===== config.mk =====
export PLATFORM = asap7
export DESIGN_NAME = audiodac_upsampler
export DESIGN_NICKNAME = d
export VERILOG_FILES = /design/src/rtl/audiodac_upsampler.sv
export SDC_FILE = /design/constraint.sdc
export NUM_CORES = 1
export LEC_CHECK = 0
export BUFFER_PORTS_ARGS = -buffer_cell BUFx2_ASAP7_75t_R
export CAP_MARGIN = 20
export CORE_MARGIN = 1
export CORE_UTILIZATION = 45
export CORNER = TC
export CTS_CLUSTER_DIAMETER = 30
export DETAILED_ROUTE_END_ITERATION = 10
export SKIP_LAST_GASP = 1
export SYNTH_ARGS = -nofsm -noshare
export SYNTH_HDL_FRONTEND = slang
export SYNTH_SLANG_ARGS = --single-unit

===== constraint.sdc =====
# times in ps, capacitances in fF
create_clock -name clk_i -period 480 [get_ports clk_i]
set_clock_uncertainty 10 [all_clocks]
set_input_delay 48 -clock clk_i [delete_from_list [all_inputs] [get_ports clk_i]]
set_output_delay 48 -clock clk_i [all_outputs]
set_load 1 [all_outputs]

===== src/rtl/audiodac_upsampler.sv =====
// audiodac_upsampler: paces the delta-sigma modulator with a programmable
// output strobe and fills the gaps between source samples with linear
// interpolation or zero-order hold.
module audiodac_upsampler #(
  parameter int BW       = 16,
  parameter int OSR_LOG2 = 3,
  parameter int DIV_W    = 8
) (
  input  logic             clk_i,
  input  logic             rst_i,
  input  logic             en_i,
  input  logic             interp_en_i,
  input  logic [DIV_W-1:0] div_i,
  input  logic [BW-1:0]    data_i,
  output logic             data_rd_o,
  output logic [BW-1:0]    data_o,
  output logic             data_vld_o
);

  // acc holds base*2^OSR plus up to (2^OSR-1) deltas; one extra bit covers
  // the full-scale swing without wrapping.
  localparam int AW = BW + OSR_LOG2 + 1;

  logic [DIV_W-1:0]    div_cnt;
  logic [OSR_LOG2-1:0] phase;
  logic [BW-1:0]       x1, x1_next;
  logic [BW:0]         delta, delta_next;
  logic [AW-1:0]       acc, acc_next;
  logic [BW-1:0]       out_next;
  logic                run, tick, load;

  assign run  = en_i & ~rst_i;
  // >= so a mid-count decrease of div_i ticks at once instead of wrapping
  assign tick = run & (div_cnt >= div_i);
  assign load = tick & (phase == '0);
  assign data_rd_o = load;

  // Next-state values for the sample path, shared by both output modes
  always_comb begin
    x1_next    = x1;
    delta_next = delta;
    acc_next   = acc;
    if (load) begin
      x1_next    = data_i;
      delta_next = {data_i[BW-1], data_i} - {x1[BW-1], x1};
      // previous newest sample becomes the base of the new segment
      acc_next   = {{(OSR_LOG2+1){x1[BW-1]}}, x1} << OSR_LOG2;
    end else if (tick) begin
      acc_next   = acc + {{OSR_LOG2{delta[BW]}}, delta};
    end
    // dropping the low OSR_LOG2 bits of a two's complement value is a floor
    out_next = interp_en_i ? acc_next[OSR_LOG2 +: BW] : x1_next;
  end

  // Divider, phase, sample state and registered output; disable clears all
  always_ff @(posedge clk_i) begin
    if (!run) begin
      div_cnt    <= '0;
      phase      <= '0;
      x1         <= '0;
      delta      <= '0;
      acc        <= '0;
      data_o     <= '0;
      data_vld_o <= 1'b0;
    end else begin
      div_cnt    <= tick ? '0 : div_cnt + 1'b1;
      x1         <= x1_next;
      delta      <= delta_next;
      acc        <= acc_next;
      data_vld_o <= tick;
      if (tick) begin
        phase  <= phase + 1'b1;
        data_o <= out_next;
      end
    end
  end

endmodule


==> metrics.md, run 1 <==
| Metric | Value |
|---|---|
| Outcome | finished, final reports clean |
| Die area | 243 µm² |
| DR vias/cell | 7.45 |
| Worst Hold End | x1[14] |
| Via count | 5855 |
| Residual DRC | 0 |
| Worst min path class | input pin to register |
| Worst Hold Launch | data_i[14] |
| Avg Inst Size Synth | 0.128 µm² |
| Layout cell share with drive strength beyond 1 | 49.1% |
| Crit path DAT | 517 ps |
| Yosys warnings | 1 |
| Dominant cell type by area after synthesis | DFFHQNx1 |
| Power Density | 4170 nW/µm² |
| Fmax | 2140 MHz |
| Yosys cell types | 41 |
| GRT Util Overall | 8.79% |
| Seq/Total Area, Yosys | 28.1% |
| Die Y | 15.6 µm |
| Most common cell after layout, fill and taps aside | DFFHQNx1 |
| 1st-iter DRT viols | 123 |
| Grt ovf | 0 |
| Syn Std Cell Area | 83.0 µm² |
| Core ar. | 183 µm² |
| RSZ-0062 raised after global routing | no |
| CP Launch Type | register |
| Worst-path clk slew | 27 ps |
| Worst rel slew slack | 45.1% |
| FF-to-FF Start | x1[3] |
| Max FO, Critical Path | 5 |
| Fin. Hold Viols | 0 |
| Max Cap Viol | 0 |
| Crit path kind | register to register |
| Detailed-routed wire length on M3 | 810 µm |
| M2 WL | 754 µm |
| DP HPWL | 1.29 mm |
| Tcrit/Tclk final | 97.3% |
| Cell Rows | 50 |
| Final Max Slew Viols | 0 |
| Async set or reset register ratio after synthesis | 0% |
| Endpoints failing setup | 0 |
| DRT antenna net count | 0 |
| Final Util | 49.0% |
| Measured slew at the worst slew-check pin | 176 ps |
| VDD IR-drop max | 1380 µV |
| Crit path time final | 467 ps |
| Clock Latency Late Sink | 65 ps |
| TritonCTS clock tree | built |
| Reg2reg setup slack | 13 ps |
| Clk sink count | 80 |
| Most frequent cells in the layout | 80 x DFFHQNx1, 53 x AND2x2, 49 x NAND2x1, 49 x AO21x1, 47 x BUFx2 |
| Worst Path Required | 530 ps |
| R2R cell count | 11 |
| #FFs+latches synth | 80 |
| Num ports | 46 |
| Routed wire per std cell | 2.20 µm |
| Top cells by area, synth | DFFHQNx1 28%, XOR2x2 6.8%, XNOR2x2 6.4%, AND2x2 5.6%, AO21x1 5.2% |
| DRT Pass-1 Iters | 4 |
| Hold buffer count at cts | 0 |
| Hold Crit Depth | 2 |
| M4 WL | 113 µm |
| WL final | 1.73 mm |
| Port bufs | 45 |
| Ant diodes | 0 |
| Num CTS Buffers | 9 |
| Largest net degree at the start of global routing | 50 |
| Clock root buffer | BUFx4 |
| Nets@finish | 712 |
| Width of the die | 15.6 µm |
| First-pass GRT wire length | 2.73 mm |
| Initial Utilization | 45.4% |
| H-tree levels | 3 |
| Post-Route Setup TNS | 0 ps |
| Syn Nets | 677 |
| RD Place Congestion | 0.588 |
| Vias in the first global route | 5408 |
| Post-synthesis cell count | 646 |
| Synth top area share | 28.1% |
| Leakage power | 90.9 nW |
| Clk buf depth | 2 |
| Setup crit end kind | register |
| Area growth syn-to-layout | 8.03% |
| Reg-to-Reg End | delta[15] |
| Top FF cell, synth | DFFHQNx1 |
==> per-layer routing <==
layer,global-route usage [%],part of all wire (%),up-vias
M7,0,0,-
M6,0,0,0
M5,2.63,3.1,0
M4,1.95,6.5,55
M3,16.9,47,245
M2,21.3,44,3258
M1,-,-,2297
==> cell usage after synthesis, types with 2 or more instances <==
cell type  number
OA221x2         2
OA21x2         22
NAND2x1        49
AO221x1         5
AOI211x1        3
BUFx2          35
OA211x2        26
NOR2x1         25
OR2x2          42
OAI21x1        19
DFFHQNx1       80
AO32x1         16
AOI21x1         5
NOR3x1          3
AO211x2         4
MAJx2          21
AND4x1          6
INVx1          34
AO22x1          8
OR5x1           2
BUFx6f          2
BUFx3           5
AND2x2         53
AND3x1         15
XOR2x2         35
OA22x2          8
FAx1            3
OR4x1           4
AO21x1         49
OR3x1          20
OAI22x1         2
XNOR2x2        33
OA222x2         2
==> registers in the layout, summed over array words and instances, names as in the netlist <==
signal      flops
acc            19
delta          17
data_o         16
x1             16
div_cnt         8
phase           3
data_vld_o      1
==> what timing repair did <==
action                                 CTS  global route
endpoints found under the hold margin    0             0
setup buffers                            3             3
pin swaps                                0             0
resized for setup                        0             1
setup endpoints to repair                1             1
==> where the power goes <==
group / switching (mW) / internal [mW]
combinational: 0.0164 / 0.0170
clock: 0.0734 / 0.0702
sequential: 0.000263 / 0.196
total: 0.0900 / 0.283
==> cell families (layout without fill, tap and decap cells) <==
| group | Yosys count | count (layout) | synth area share [%] |
|---|---|---|---|
| AND/OR/NAND/NOR | 222 | 222 | 24.1 |
| flip-flops | 80 | 80 | 28.1 |
| buffers and inverters | 78 | 118 | 6.17 |
| adder cells (fa/ha/maj) | 24 | 24 | 4.06 |
| XOR/XNOR | 68 | 68 | 13.1 |
| AO/OA/AOI/OAI | 174 | 174 | 24.4 |
==> worst max-delay path, stage by stage, from the launching register on <==
cell,delay (ps)
DFFHQNx1,75
XOR2x2,42
OA211x2,39
OA211x2,38
OA221x2,34
OR2x2,27
MAJx2,29
MAJx2,31
MAJx2,30
OAI21x1,16
FAx1,57
AO21x1,32
==> worst max path at each step <==
stage | start | endpoint | slack (ps) | depth (start not counted)
after floorplan | x1[2] | delta[16] | 49 | 13
after global routing | x1[3] | delta[15] | 3 | 11
after CTS | div_cnt[3] | data_rd_o | 2 | 8
after global placement | x1[3] | delta[15] | 22 | 11
after detailed placement | x1[3] | delta[15] | 17 | 11
final | x1[3] | delta[15] | 13 | 11
==> per-stage QoR <==
| stage | std cells | power [mW] | setup WS (ps) | hold slack, ps | area, µm² |
|---|---|---|---|---|---|
| after floorplan | 646 | 0.230 | 48.7 | 55.9 | 83.0 |
| after global placement | 764 | 0.238 | 21.9 | 53.7 | 87.2 |
| after detailed placement | 764 | 0.238 | 16.8 | 53.9 | 87.2 |
| after CTS | 783 | 0.375 | 1.93 | 6.77 | 89.4 |
| after global routing | 786 | 0.384 | 3.17 | 4.19 | 89.7 |
| final | 786 | 0.374 | 13.0 | 8.93 | 89.7 |
==> final cells by class <==
| type | count | area [µm²] |
|---|---|---|
| Fill cell | 978 | 93.3 |
| Multi-Input combinational cell | 488 | 54.6 |
| Sequential cell | 80 | 23.3 |
| Timing Repair Buffer | 67 | 5.32 |
| Tap cell | 100 | 2.92 |
| Clock buffer | 13 | 1.71 |
| Inverter | 35 | 1.59 |
| Clock inverter | 3 | 0.248 |
No activity file was read; power rests on OpenSTA's default activity.
==> run 2, diff against run 1 <==
--- a/config.mk
+++ b/config.mk
@@ -12,6 +12,7 @@
 export CORNER = TC
 export CTS_CLUSTER_DIAMETER = 30
 export DETAILED_ROUTE_END_ITERATION = 10
+export RECOVER_POWER = 50
 export SKIP_LAST_GASP = 1
 export SYNTH_ARGS = -nofsm -noshare
 export SYNTH_HDL_FRONTEND = slang
==> metrics.md, run 2 (same netlist as run 1, synthesis figures left out) <==
| Metric | Value |
|---|---|
| DRT Pass-1 Iters | 4 (unchanged) |
| Die area | 243 µm² (unchanged) |
| Num ports | 46 (unchanged) |
| DP HPWL | 1.29 mm (unchanged) |
| RD Place Congestion | 0.588 (unchanged) |
| Hold buffer count at cts | 0 (unchanged) |
| Cell Rows | 50 (unchanged) |
| Fmax | 2140 MHz (about the same) |
| Most flops, register | acc (unchanged) |
| H-tree levels | 3 (unchanged) |
| Initial Utilization | 45.4% (unchanged) |
| Measured slew at the worst slew-check pin | 175 ps (was 176 ps) |
| Largest net degree at the start of global routing | 50 (unchanged) |
| Ant diodes | 0 (unchanged) |
| VDD IR-drop max | 1380 µV (about the same) |
| DRT antenna net count | 0 (unchanged) |
| Crit path kind | register to register (unchanged) |
| Endpoints failing setup | 0 (unchanged) |
| Port bufs | 45 (unchanged) |
| Reg2reg setup slack | 13 ps (about the same) |
| Layout cell share with drive strength beyond 1 | 48.8% (was 49.1%) |
| Leakage power | 90.6 nW (was 90.9 nW) |
| First-pass GRT wire length | 2.73 mm (unchanged) |
| Worst Hold End | x1[14] (unchanged) |
| Worst Hold Launch | data_i[14] (unchanged) |
| Worst-path clk slew | 28 ps (was 27 ps) |
| Num CTS Buffers | 9 (unchanged) |
| Hold WS | 8.47 ps (was 8.93 ps) |
| Power Density | 4170 nW/µm² (about the same) |
| Residual DRC | 0 (unchanged) |
| Routed wire per std cell | 2.21 µm (was 2.20 µm) |
| Clock Latency Late Sink | 65 ps (about the same) |
| Worst min path class | input pin to register (unchanged) |
| GRT Util Overall | 8.79% (unchanged) |
| Reg-to-Reg End | delta[15] (unchanged) |
| Width of the die | 15.6 µm (unchanged) |
| Max Cap Viol | 0 (unchanged) |
| Via count | 5861 (was 5855) |
| Fin cells | 786 (unchanged) |
| Top Registers | acc (19), delta (17) (unchanged) |
| DP Cell Count | 764 (unchanged) |
| CP Launch Type | register (unchanged) |
| Hold Crit Depth | 2 (unchanged) |
| Post-Route Setup TNS | 0 ps (unchanged) |
| Outcome | finished, final reports clean (unchanged) |
| Area growth syn-to-layout | 7.94% (was 8.03%) |
| Nets@finish | 712 (unchanged) |
| RSZ-0062 raised after global routing | no (unchanged) |
| Most common cell after layout, fill and taps aside | DFFHQNx1 (unchanged) |
| Max FO, Critical Path | 5 (unchanged) |
| R2R cell count | 11 (unchanged) |
| Clk sink count | 80 (unchanged) |
| Grt ovf | 0 (unchanged) |
| Die Y | 15.6 µm (unchanged) |
| FF-to-FF Start | x1[3] (unchanged) |
| Worst Path Required | 531 ps (was 530 ps) |
| Clock root buffer | BUFx4 (unchanged) |
| Final Max Slew Viols | 0 (unchanged) |
| Fin. Hold Viols | 0 (unchanged) |
| Crit path DAT | 518 ps (was 517 ps) |
| Clk buf depth | 2 (unchanged) |
| Total power draw | 374 µW (about the same) |
| TritonCTS clock tree | built (unchanged) |
| DR vias/cell | 7.46 (was 7.45) |
| Vias in the first global route | 5408 (unchanged) |
| 1st-iter DRT viols | 125 (was 123) |
| Core ar. | 183 µm² (unchanged) |
| WL final | 1.74 mm (was 1.73 mm) |
| Number of flip-flops in the largest register | 19 (unchanged) |
| Crit path time final | 467 ps (about the same) |
| Setup crit end kind | register (unchanged) |
| Most frequent cells in the layout | 80 x DFFHQNx1, 53 x AND2x2, 50 x BUFx2 (was 80 x DFFHQNx1, 53 x AND2x2, 49 x NAND2x1, 49 x AO21x1, 47 x BUFx2) |
| Tcrit/Tclk final | 97.3% (about the same) |
| Worst rel slew slack | 45.2% (was 45.1%) |
[run 2: cell types whose count changed in the layout (fill, tap and decap cells not counted)]
cell    previous run  this run
OR4x1              4         5
BUFx2             47        50
AO22x1             8         9
AO22x2             1         0
OR4x2              1         0
BUFx3             20        17
[run 2: what timing repair did]
item | CTS | global route
pin swaps | 0 | 0
gates cloned | 0 | 0
setup buffers | 3 | 3
endpoints found under the setup margin | 1 | 1
resized for setup | 0 | 1
[run 2: worst max-delay path by stage]
| stage | slack (ps) | to | start | cells after the start |
|---|---|---|---|---|
| 2_1_floorplan | 49 | delta[16] | x1[2] | 13 |
| 3_3_place_gp | 22 | delta[15] | x1[3] | 11 |
| 3_5_place_dp | 17 | delta[15] | x1[3] | 11 |
| 4_1_cts | 2 | data_rd_o | div_cnt[3] | 8 |
| 5_1_grt | 3 | delta[15] | x1[3] | 11 |
| 6_report | 13 | delta[15] | x1[3] | 11 |
[run 2: report_power, final]
part           switching, mW  internal, mW  leakage, nW
combinational         0.0164        0.0170         70.5
sequential          0.000263         0.196         17.5
clock                 0.0735        0.0702         2.52
total                 0.0902         0.283         90.6
[run 2: final cells by class]
cell class / instances / area (µm²)
Fill cell: 981 / 93.4
Timing Repair Buffer: 67 / 5.28
Clock inverter: 3 / 0.248
Multi-Input combinational cell: 488 / 54.5
Inverter: 35 / 1.59
Sequential cell: 80 / 23.3
Tap cell: 100 / 2.92
Clock buffer: 13 / 1.71
[run 2: worst max-delay path, cell delays in order (launching register included)]
cell,delay (ps)
DFFHQNx1,75
XOR2x2,42
OA211x2,39
OA211x2,38
OA221x2,34
OR2x2,27
MAJx2,29
MAJx2,31
MAJx2,30
OAI21x1,16
FAx1,57
AO21x1,32
[run 2: metrics by stage]
stage / instance area (µm²) / setup slack [ps] / util [%]
after floorplan: 83.0 / 48.7 / -
after global placement: 87.2 / 21.9 / 47.6
after detailed placement: 87.2 / 16.8 / 47.6
after CTS: 89.4 / 1.93 / 48.9
after global routing: 89.6 / 3.17 / 49.0
final: 89.6 / 13.0 / 49.0
[run 2: metal layers]
| layer | wire length [µm] | global-route usage, % | up-vias |
|---|---|---|---|
| M1 | - | - | 2297 |
| M2 | 752 | 21.3 | 3271 |
| M3 | 812 | 16.9 | 239 |
| M4 | 114 | 1.95 | 54 |
| M5 | 55 | 2.63 | 0 |
| M6 | 0 | 0 | 0 |
| M7 | 0 | 0 | - |
